==> config.mk <==
export PLATFORM = asap7
export DESIGN_NAME = idb_weight_sequencer
export DESIGN_NICKNAME = d
export VERILOG_FILES = /design/src/rtl/idb_weight_sequencer.sv
export SDC_FILE = /design/constraint.sdc
export NUM_CORES = 1
export LEC_CHECK = 0
export BUFFER_PORTS_ARGS = -buffer_cell BUFx2_ASAP7_75t_R
export CORE_ASPECT_RATIO = 1.25
export CORE_MARGIN = 1
export CORE_UTILIZATION = 30
export CORNER = TC
export DETAILED_ROUTE_END_ITERATION = 16
export HOLD_SLACK_MARGIN = 8.0
export PLACE_DENSITY_LB_ADDON = 0.05
export SLEW_MARGIN = 0
export SYNTH_ARGS = -nofsm -noshare
export SYNTH_HDL_FRONTEND = slang
export SYNTH_SLANG_ARGS = --single-unit
==> constraint.sdc <==
# times in ps, capacitances in fF
create_clock -name clk -period 354 [get_ports clk]
set_clock_uncertainty 5 [all_clocks]
set_input_delay 70.8 -clock clk [delete_from_list [all_inputs] [get_ports clk]]
set_output_delay 70.8 -clock clk [all_outputs]
set_load 0.5 [all_outputs]
==> src/rtl/idb_weight_sequencer.sv <==
// idb_weight_sequencer
// Front-end controller for one identity bottleneck block. A single serial
// weight stream is steered to the conv1, conv2 and conv3 weight ports in
// that order. The pixel gate is then opened for exactly one feature map,
// and completion is reported with a one-cycle done pulse.
//
// Optional build macro: IDB_SEQ_ERR_CHECK_EN
//   defined   : err is a sticky flag. It is set by a weight offered while
//               weights are not being accepted outside IDLE, or by start
//               while busy.
//   undefined : err is tied low and no checking logic is built.
// The data path behaves the same way in both builds.

module idb_weight_sequencer #(
  parameter int DATA_WIDTH   = 32,
  parameter int IMAGE_WIDTH  = 128,
  parameter int IMAGE_HEIGHT = 128,
  parameter int CH_IN        = 256,
  parameter int W1_NUM       = 16384,
  parameter int W2_NUM       = 36864,
  parameter int W3_NUM       = 16384,
  parameter int PXL_NUM      = IMAGE_WIDTH * IMAGE_HEIGHT * CH_IN
) (
  input  logic                  clk,
  input  logic                  reset,
  input  logic                  start,
  input  logic                  valid_weight_in,
  input  logic [DATA_WIDTH-1:0] weight_in,
  output logic                  weight_ready,
  input  logic                  valid_in,
  input  logic [DATA_WIDTH-1:0] pxl_in,
  output logic                  valid_weight_out1,
  output logic [DATA_WIDTH-1:0] weight_out1,
  output logic                  valid_weight_out2,
  output logic [DATA_WIDTH-1:0] weight_out2,
  output logic                  valid_weight_out3,
  output logic [DATA_WIDTH-1:0] weight_out3,
  output logic                  valid_out,
  output logic [DATA_WIDTH-1:0] pxl_out,
  output logic                  busy,
  output logic                  done,
  output logic                  err
);

  // One counter serves every phase. It is sized for the largest terminal
  // count, so a single width is enough. Because the counter clears on its
  // terminal count, it never wraps.
  localparam int MAX_W12 = (W1_NUM > W2_NUM) ? W1_NUM : W2_NUM;
  localparam int MAX_W   = (MAX_W12 > W3_NUM) ? MAX_W12 : W3_NUM;
  localparam int MAX_NUM = (MAX_W > PXL_NUM) ? MAX_W : PXL_NUM;
  localparam int CNT_W   = $clog2(MAX_NUM + 1);

  // Terminal counts are compared as "last index" values. This keeps the
  // compare at the counter width.
  localparam logic [CNT_W-1:0] W1_LAST  = CNT_W'(W1_NUM - 1);
  localparam logic [CNT_W-1:0] W2_LAST  = CNT_W'(W2_NUM - 1);
  localparam logic [CNT_W-1:0] W3_LAST  = CNT_W'(W3_NUM - 1);
  localparam logic [CNT_W-1:0] PXL_LAST = CNT_W'(PXL_NUM - 1);
  localparam logic [CNT_W-1:0] CNT_ONE  = CNT_W'(1);

  typedef enum logic [2:0] {
    S_IDLE  = 3'd0,
    S_LOAD1 = 3'd1,
    S_LOAD2 = 3'd2,
    S_LOAD3 = 3'd3,
    S_RUN   = 3'd4,
    S_DONE  = 3'd5
  } state_t;

  state_t                state_q, state_d;
  logic [CNT_W-1:0]      cnt_q, cnt_d;

  logic                  vw1_q, vw1_d;
  logic                  vw2_q, vw2_d;
  logic                  vw3_q, vw3_d;
  logic [DATA_WIDTH-1:0] w1_q, w1_d;
  logic [DATA_WIDTH-1:0] w2_q, w2_d;
  logic [DATA_WIDTH-1:0] w3_q, w3_d;
  logic                  vo_q, vo_d;
  logic [DATA_WIDTH-1:0] pxl_q, pxl_d;
  logic                  done_q, done_d;

  logic                  w_accept;

  // weight_ready is decoded straight from the state register. The DMA
  // therefore sees the handshake in the same cycle it offers a word.
  assign weight_ready = (state_q == S_LOAD1) || (state_q == S_LOAD2) ||
                        (state_q == S_LOAD3);
  assign w_accept     = weight_ready && valid_weight_in;
  assign busy         = (state_q != S_IDLE);

  assign valid_weight_out1 = vw1_q;
  assign valid_weight_out2 = vw2_q;
  assign valid_weight_out3 = vw3_q;
  assign weight_out1       = w1_q;
  assign weight_out2       = w2_q;
  assign weight_out3       = w3_q;
  assign valid_out         = vo_q;
  assign pxl_out           = pxl_q;
  assign done              = done_q;

  // Next-state, counter and registered-output decode for the sequencer
  always_comb begin
    state_d = state_q;
    cnt_d   = cnt_q;
    vw1_d   = 1'b0;
    vw2_d   = 1'b0;
    vw3_d   = 1'b0;
    w1_d    = w1_q;
    w2_d    = w2_q;
    w3_d    = w3_q;
    vo_d    = 1'b0;
    pxl_d   = pxl_q;
    done_d  = 1'b0;

    case (state_q)
      S_IDLE: begin
        if (start) begin
          state_d = S_LOAD1;
          cnt_d   = '0;
        end
      end

      S_LOAD1: begin
        if (w_accept) begin
          vw1_d = 1'b1;
          w1_d  = weight_in;
          if (cnt_q == W1_LAST) begin
            cnt_d   = '0;
            state_d = S_LOAD2;
          end else begin
            cnt_d = cnt_q + CNT_ONE;
          end
        end
      end

      S_LOAD2: begin
        if (w_accept) begin
          vw2_d = 1'b1;
          w2_d  = weight_in;
          if (cnt_q == W2_LAST) begin
            cnt_d   = '0;
            state_d = S_LOAD3;
          end else begin
            cnt_d = cnt_q + CNT_ONE;
          end
        end
      end

      S_LOAD3: begin
        if (w_accept) begin
          vw3_d = 1'b1;
          w3_d  = weight_in;
          if (cnt_q == W3_LAST) begin
            cnt_d   = '0;
            state_d = S_RUN;
          end else begin
            cnt_d = cnt_q + CNT_ONE;
          end
        end
      end

      S_RUN: begin
        if (valid_in) begin
          vo_d  = 1'b1;
          pxl_d = pxl_in;
          if (cnt_q == PXL_LAST) begin
            cnt_d   = '0;
            state_d = S_DONE;
          end else begin
            cnt_d = cnt_q + CNT_ONE;
          end
        end
      end

      // Pixels still arriving here belong past the frame and are dropped.
      S_DONE: begin
        done_d  = 1'b1;
        state_d = S_IDLE;
      end

      default: begin
        state_d = S_IDLE;
        cnt_d   = '0;
      end
    endcase
  end

  // State, counter and output registers. Reset clears everything, data
  // included, so outputs read as zero in the cycle after reset.
  always_ff @(posedge clk) begin
    if (reset) begin
      state_q <= S_IDLE;
      cnt_q   <= '0;
      vw1_q   <= 1'b0;
      vw2_q   <= 1'b0;
      vw3_q   <= 1'b0;
      w1_q    <= '0;
      w2_q    <= '0;
      w3_q    <= '0;
      vo_q    <= 1'b0;
      pxl_q   <= '0;
      done_q  <= 1'b0;
    end else begin
      state_q <= state_d;
      cnt_q   <= cnt_d;
      vw1_q   <= vw1_d;
      vw2_q   <= vw2_d;
      vw3_q   <= vw3_d;
      w1_q    <= w1_d;
      w2_q    <= w2_d;
      w3_q    <= w3_d;
      vo_q    <= vo_d;
      pxl_q   <= pxl_d;
      done_q  <= done_d;
    end
  end

`ifdef IDB_SEQ_ERR_CHECK_EN
  logic err_q, err_d;

  // Sticky protocol flag: a stray weight outside IDLE, or a restart while busy
  always_comb begin
    err_d = err_q;
    if (busy && ((valid_weight_in && !weight_ready) || start)) begin
      err_d = 1'b1;
    end
  end

  // err register; only reset clears it
  always_ff @(posedge clk) begin
    if (reset) begin
      err_q <= 1'b0;
    end else begin
      err_q <= err_d;
    end
  end

  assign err = err_q;
`else
  assign err = 1'b0;
`endif

endmodule

## After elaboration in Yosys (flattened, before gate mapping)

Index checks and enable logic that the tools add are counted.

| cells by class | value |
|---|---|
| reductions and logical operators | 16 |
| mux-type cells | 21 |
| add/subtract/negate cells | 1 |
| bitwise operators | 5 |
| equal/unequal tests | 18 |

Operators with widths:

| operator | count |
|---|---|
| two-way mux 23 bit | 7 |
| one-hot mux 23 bit (5 select lines) | 1 |
| two-way mux 3 bit | 9 |
| adder 23 x 1 -> 23 bit (second input constant) | 1 |
| == test 23 x 14 -> 1 bit (second input constant) | 1 |
| == test 23 x 16 -> 1 bit (second input constant) | 1 |
| == test 23 x 22 -> 1 bit (second input constant) | 1 |
| one-hot mux 3 bit (5 select lines) | 1 |
| != test 2 bit (second input constant) | 6 |
| OR reduction 2 bit | 5 |
| AND reduction 9 bit | 1 |
| != test 2 x 1 -> 1 bit (second input constant) | 4 |
| AND reduction 2 bit | 4 |
| == test 3 x 2 -> 1 bit (second input constant) | 2 |
| == test 3 bit (second input constant) | 2 |
| inverter 1 bit | 5 |
| AND reduction 5 bit | 1 |
| == test 3 x 1 -> 1 bit (second input constant) | 1 |
| zero test 3 bit | 1 |
| two-way mux 1 bit | 3 |
| nonzero test 3 bit | 1 |
| logical OR 1 bit | 2 |
| logical AND 1 bit | 1 |

| word-level totals | value |
|---|---|
| register bits | 159 |
| word-level logic and storage cells | 72 |
| output and inout port bits | 136 |

## Logic depth before layout (Yosys ltp)

Gate-level depths: netlist of the first run.

| depth | value |
|---|---|
| depth after elaboration | 6 |
| mapped depth | 10 |

## Worst setup path before layout of the first run

OpenSTA, ideal clock, no wires.

| path | value |
|---|---|
| path kind | in2reg |
| start | in valid_in |
| end | reg cnt_q[18] |
| stages on the path | 8 |
| data arrival time | 307.0 ps |
| required time | 334.7 ps |
| slack | 27.7 ps |
| path through | BUFx2 AND2x2 OA21x2 AOI221x1 BUFx2 OR4x1 XOR2x2 AND2x4 |

| on the way | value |
|---|---|
| word-level cells in the longest chain between the ends | 2 |

RTL lines:

| element | RTL line | source |
|---|---|---|
| from (decl) | 30 | `input logic valid_in,` |
| != test 2 bit (no line) | -- |  |
| AND reduction 5 bit (no line) | -- |  |
| to (signal assigned) | 206 | `cnt_q <= cnt_d;` |
| to (decl) | 71 | `logic [CNT_W-1:0] cnt_q, cnt_d;` |

No other way between the ends.
A chain may end at the register's enable or synchronous reset.

## Worst setup path in the final report of the first run

| path | value |
|---|---|
| start | reg state_q[1] |
| end | reg w1_q[2], in the netlist weight_out1[2] |

| on the way | value |
|---|---|
| word-level cells in the longest chain between the ends | 5 |
| elaborated cells between the ends (all ways) | 7 |
| those cells by class | 3 x eq/ne; 4 x reduce/logical |

RTL lines:

| element | RTL line | source |
|---|---|---|
| from (decl) | 70 | `state_t state_q, state_d;` |
| from (signal assigned) | 205 | `state_q <= state_d;` |
| == test 3 x 1 -> 1 bit / == test 3 x 2 -> 1 bit (equally long branches) | 87, 116 |  |
| logical OR 1 bit (2 in a row) | 87 | `assign weight_ready = (state_q == S_LOAD1) \|\| (state_q == S_LOAD2) \|\|` |
| logical AND 1 bit | 89 | `assign w_accept = weight_ready && valid_weight_in;` |
| AND reduction 2 bit (no line) (*) | -- |  |
| to (signal assigned) | 210 | `w1_q <= w1_d;` |
| to (decl) | 76 | `logic [DATA_WIDTH-1:0] w1_q, w1_d;` |

Mark *: on every way between the ends. The rest lies on a longest branch, timed or not.

==> results of run 1 <==
[metal layers]
layer | vias up | routed length [um] | GRT usage (%)
M7 | - | 0 | 0
M6 | 0 | 0 | 0
M5 | 0 | 98 | 2.214
M4 | 110 | 226 | 3.523
M3 | 339 | 1130 | 13.73
M2 | 3871 | 981 | 15.97
M1 | 2968 | - | -
[flip-flops by register name (all words and copies together) (netlist names)]
signal             cells
cnt_q                 23
done                   1
pxl_out               32
state_q                3
valid_out              1
valid_weight_out1      1
valid_weight_out2      1
valid_weight_out3      1
weight_out1           32
weight_out2           32
weight_out3           32
[final cells by class]
| cell class | count | area (sq um) |
|---|---|---|
| tie | 1 | 0.04374 |
| clock inverter | 5 | 0.4520 |
| inverter | 148 | 6.488 |
| tap | 148 | 4.316 |
| fill | 1631 | 199.0 |
| clock buffer | 25 | 5.176 |
| timing repair buffer | 260 | 19.62 |
| multi-input combinational | 389 | 40.05 |
| sequential | 159 | 46.36 |
[Yosys cell counts, drive strengths merged]
cell type  count
OR5            2
AND3          16
NAND2         82
AOI22          1
AND5           3
AOI221         1
OR4           15
BUF           62
NOR2           3
DFFHQN       159
XOR2           3
OAI22          1
AND4           5
AOI211         1
NAND3          1
AO221          1
NOR3           1
AO21          74
INV          148
TIELO          1
AND2           9
OR3           16
OR2            2
AOI21          5
OA21           4
OAI21          8
OA31           1
OA211        133
XNOR2          1
[where the power goes]
| part | internal, uW | total, uW | switching [uW] |
|---|---|---|---|
| sequential | 627 | 657 | 30.0 |
| combinational | 209 | 412 | 203 |
| clock | 310 | 519 | 209 |
| total | 1150 | 1590 | 442 |
[path summary, 6_finish.rpt]
kind              startpoint        endpoint  cells after the start
setup / recovery  state_q[1]  weight_out1[2]                      6
hold / removal         reset        cnt_q[5]                      2
setup reg to reg  state_q[1]  weight_out1[2]                      6
hold reg to reg    cnt_q[10]       cnt_q[10]                      2
[cells in the final DEF, fill, tap and decap left out, types with 15 or more instances in the layout]
master	instances
BUFx2	236
OR3x1	16
OA211x2	133
AO21x1	74
OR4x1	15
INVx1	147
BUFx3	21
BUFx10	16
NAND2x1	82
DFFHQNx1	159
[cell families after synthesis]
group | Yosys count | synth area share, %
other cells | 1 | 0.04474
compound gates | 230 | 25.51
buf+inv | 210 | 11.57
flops | 159 | 47.42
simple gates | 155 | 14.79
xor+xnor | 4 | 0.6561
[what timing repair did]
| item | CTS | global route |
|---|---|---|
| endpoints found under the hold margin | 16 | 15 |
| hold buffers | 16 | 15 |
| setup buffers | 0 | 0 |
[metrics by stage]
step | utilization (%) | total power, uW | instance area, sq um
finish | 38.11 | 1588 | 122.5
global route | 38.11 | 1643 | 122.5
CTS | 37.77 | 1601 | 121.4
detailed placement | 35.65 | 1085 | 114.6
global placement | 35.65 | 1087 | 114.6
floorplan | - | 974.5 | 97.77
[critical path: cells and delay by family, from the launching register on]
kind | cells | cell delay [ps]
buffers and inverters | 3 | 74
AND/OR/NAND/NOR | 2 | 73
flip-flops | 1 | 72
AO/OA/AOI/OAI | 1 | 32
==> results.py, run 1 <==
metrics = {
    "job": {
        "drv_cap": 0,
    },
    "place": {
        "dpl.hpwl_mm": 1.688,
        "dp_slack_ps": 36.19,
        "io_buffers": 203,
        "dp_cells": 1074,
        "gp_congestion": 0.5265,
    },
    "final_layout": {
        "area_growth_pct": 25.31,
        "drive_gt1_share_pct": 45.59,
        "fin_cells": 1135,
        "antennaDiodeCount": 0,
        "layout.nets": 1045,
    },
    "timing": {
        "setup_tns_ps": 0,
        "fin_crit_sh_pct": 92.73,
        "hold_viol": 0,
        "rsz0062_at_grt": "false",
        "worst_pin_slew_ps": 195.6,
        "fmax_mhz": 3046,
        "min_period_ps": 328.3,
        "max_slew_margin_pct": 38.86,
        "setup_violations": 0,
        "setup_slack_ps": 25.75,
        "whs_ps": 12.51,
        "slew_viol_final": 0,
    },
    "critical_path": {
        "start_kind": "flop",
        "crit_path_cell_trace": "INVx1 -> BUFx3 -> OR4x1 -> BUFx6f -> NAND2x1 -> OA211x2",
        "arrival_ps": 393,
        "crit_type": "reg2reg",
        "slowest_stage": "DFFHQNx1",
        "cp-end-kind": "flop",
        "crit_fanout": 64,
        "reg2reg_slack_ps": 26,
        "required_ps": 418,
        "max_stage_delay_ps": 72,
    },
    "clock_network": {
        "htree_levels": 4,
        "cts_tree": "done",
        "root_buffer": "BUFx4",
        "clock_latency_ps": 85,
        "clock-sinks": 159,
        "clock_path_buffers": 2,
        "clk_pin_slew_ps": 16,
        "numCtsBuffers": 17,
        "cts_resized": 0,
    },
    "global_routing": {
        "grt_max_degree": 65,
        "grt_pass1_vias": 6769,
        "grt_pass1_wl_mm": 3.636,
        "gr-total-overflow": 0,
        "grtUsageTotal_pct": 7.210,
    },
    "die": {
        "die_h_um": 22.18,
        "initial_utilization_pct": 30.41,
        "coreArea_sq_um": 321.5,
        "die_x_um": 18.15,
        "rows": 74,
        "ios": 205,
        "dieArea_sq_um": 402.6,
    },
    "synth": {
        "synth_seq_cells": 159,
        "synth_cells": 759,
        "synth_top_area_cell": "DFFHQNx1",
        "netlist_area_sq_um": 97.77,
        "synth-warning-count": 1,
        "synthDistinctLibCells": 33,
        "syn_area_per_cell_sq_um": 0.1288,
        "syn_nets": 828,
        "synthTopCellsByArea": "DFFHQNx1 (47%), OA211x2 (16%), NAND2x1 (7.3%)",
        "synth_top_area_share_pct": 47.42,
        "yosysSeqAreaShare_pct": 47.42,
    },
    "detailed_routing": {
        "ant_nets": 0,
        "drc": 0,
        "wl_mm": 2.436,
        "viasPerCell": 6.421,
        "drt_pass1_iterations": 4,
        "drt_first_iter_violations": 174,
        "vias": 7288,
        "avgRoutedWirePerCell_um": 2.146,
    },
    "power_and_ir_drop": {
        "power.density_nw_per_um2": 12960,
        "p_leak_uw": 0.1249,
        "irDropWorstVdd_v": 0.004852,
    },
    "run_status": {
        "outcome": "completed",
    },
    "worst_hold_path": {
        "min_path_type": "in2reg",
    },
}
(Power assumes the default switching activity.)
==> run 2, diff against run 1 <==
- MAX_ROUTING_LAYER: unset -> M5
==> run 2 against run 1 <==
Against the previous run:
- final cell count increased by 0.53%
- combinational power about the same
- final area about the same
- power decreased by 2.3%
- critical path type unchanged
- largest cell class unchanged
==> results.py, run 2 (same netlist as run 1, synthesis figures left out) <==
metrics = {
    "run_status": {
        "outcome": "completed",
    },
    "critical_path": {
        "start_kind": "flop",
        "slowest_stage": "DFFHQNx1",
        "required_ps": 427,
        "crit_fanout": 15,
        "arrival_ps": 398,
        "crit_type": "reg2reg",
        "reg2reg_slack_ps": 29,
        "cp-end-kind": "flop",
        "crit_path_cell_trace": "OR5x1 -> OR2x2 -> OAI22x1 -> AND3x1 -> AOI21x1 -> BUFx3 -> OA211x2",
        "max_stage_delay_ps": 64,
    },
    "clock_network": {
        "numCtsBuffers": 17,
        "clk_pin_slew_ps": 16,
        "htree_levels": 4,
        "root_buffer": "BUFx4",
        "clock-sinks": 159,
        "clock_path_buffers": 2,
        "cts_tree": "done",
        "clock_latency_ps": 85,
    },
    "place": {
        "gp_congestion": 0.5697,
        "dp_cells": 1074,
        "io_buffers": 203,
        "dpl.hpwl_mm": 1.695,
        "dpl_cell_area_sq_um": 114.6,
    },
    "worst_hold_path": {
        "min_path_type": "in2reg",
    },
    "timing": {
        "fmax_mhz": 3074,
        "min_period_ps": 325.3,
        "fin_crit_sh_pct": 91.89,
        "setup_violations": 0,
        "max_slew_margin_pct": 59.22,
        "whs_ps": 12.89,
        "slew_viol_final": 0,
        "hold_viol": 0,
        "setup_tns_ps": 0,
        "worst_pin_slew_ps": 130.5,
        "rsz0062_at_grt": "false",
    },
    "die": {
        "die_x_um": 18.15,
        "ios": 205,
        "die_h_um": 22.18,
        "dieArea_sq_um": 402.6,
        "coreArea_sq_um": 321.5,
        "rows": 74,
        "initial_utilization_pct": 30.41,
    },
    "detailed_routing": {
        "avgRoutedWirePerCell_um": 2.154,
        "ant_nets": 0,
        "vias": 7301,
        "drt_pass1_iterations": 4,
        "wl_mm": 2.458,
        "viasPerCell": 6.399,
        "drt_first_iter_violations": 154,
        "drc": 0,
    },
    "final_layout": {
        "antennaDiodeCount": 0,
        "layout.nets": 1049,
        "fin_util_pct": 38.12,
        "final_common_cell": "BUFx2",
        "final_cell_mix": "BUFx2 (240), DFFHQNx1 (159), INVx1 (147), OA211x2 (133), NAND2x1 (82)",
        "design_area_sq_um": 122.6,
        "fin_cells": 1141,
        "area_growth_pct": 25.37,
        "drive_gt1_share_pct": 45.92,
    },
    "power_and_ir_drop": {
        "p_leak_uw": 0.1243,
        "power.density_nw_per_um2": 12660,
        "irDropWorstVdd_v": 0.004413,
    },
    "global_routing": {
        "grt_pass1_vias": 7001,
        "gr-total-overflow": 0,
        "grtUsageTotal_pct": 9.515,
        "grt_pass1_wl_mm": 3.682,
        "grt_max_degree": 65,
    },
    "job": {
        "drv_cap": 0,
    },
}
[run 2: critical path, delay by kind of cell, from the launching register on]
kind | cells | cell delay, ps
AOI/OAI and AO/OA | 3 | 78
buffers and inverters | 1 | 34
and+or+nand+nor | 3 | 133
DFF | 1 | 64
[run 2: area by class of cell]
| cell class | instances | area, sq um |
|---|---|---|
| tap | 148 | 4.316 |
| tie | 1 | 0.04374 |
| sequential | 159 | 46.36 |
| clock inverter | 10 | 1.123 |
| inverter | 148 | 6.488 |
| clock buffer | 22 | 4.272 |
| fill | 1653 | 198.9 |
| timing repair buffer | 264 | 19.92 |
| multi-input combinational | 389 | 40.05 |
[run 2: power by group]
| group | total [uW] | switching (uW) | internal [uW] |
|---|---|---|---|
| clock | 483 | 220 | 263 |
| combinational | 412 | 203 | 208 |
| sequential | 657 | 30.3 | 627 |
| total | 1550 | 454 | 1100 |
[run 2: path summary, 6_finish.rpt]
path	from	cells after the start	end
max	cnt_q[7]	7	cnt_q[19]
min	reset	2	cnt_q[4]
max reg2reg	cnt_q[7]	7	cnt_q[19]
min reg2reg	cnt_q[10]	2	cnt_q[10]
[run 2: metrics by stage]
stage / setup WS (ps) / total power [uW]
after global routing: 18.33 / 1608
after floorplan: 27.70 / 974.5
final: 28.72 / 1552
after CTS: 29.91 / 1566
after detailed placement: 35.70 / 1086
after global placement: 36.64 / 1087
[run 2: routing by layer]
| layer | up-vias | track usage, % | wire (um) |
|---|---|---|---|
| M7 | - | - | 0 |
| M6 | 0 | - | 0 |
| M5 | 0 | 2.426 | 108 |
| M4 | 105 | 3.405 | 209 |
| M3 | 334 | 13.93 | 1129 |
| M2 | 3884 | 16.20 | 1010 |
| M1 | 2978 | - | - |
[run 2: timing repair]
item                      in CTS  in global routing
resized for setup              0                  0
hold endpoints to repair      21                 17
setup buffers                  0                  0
hold buffers                  21                 14
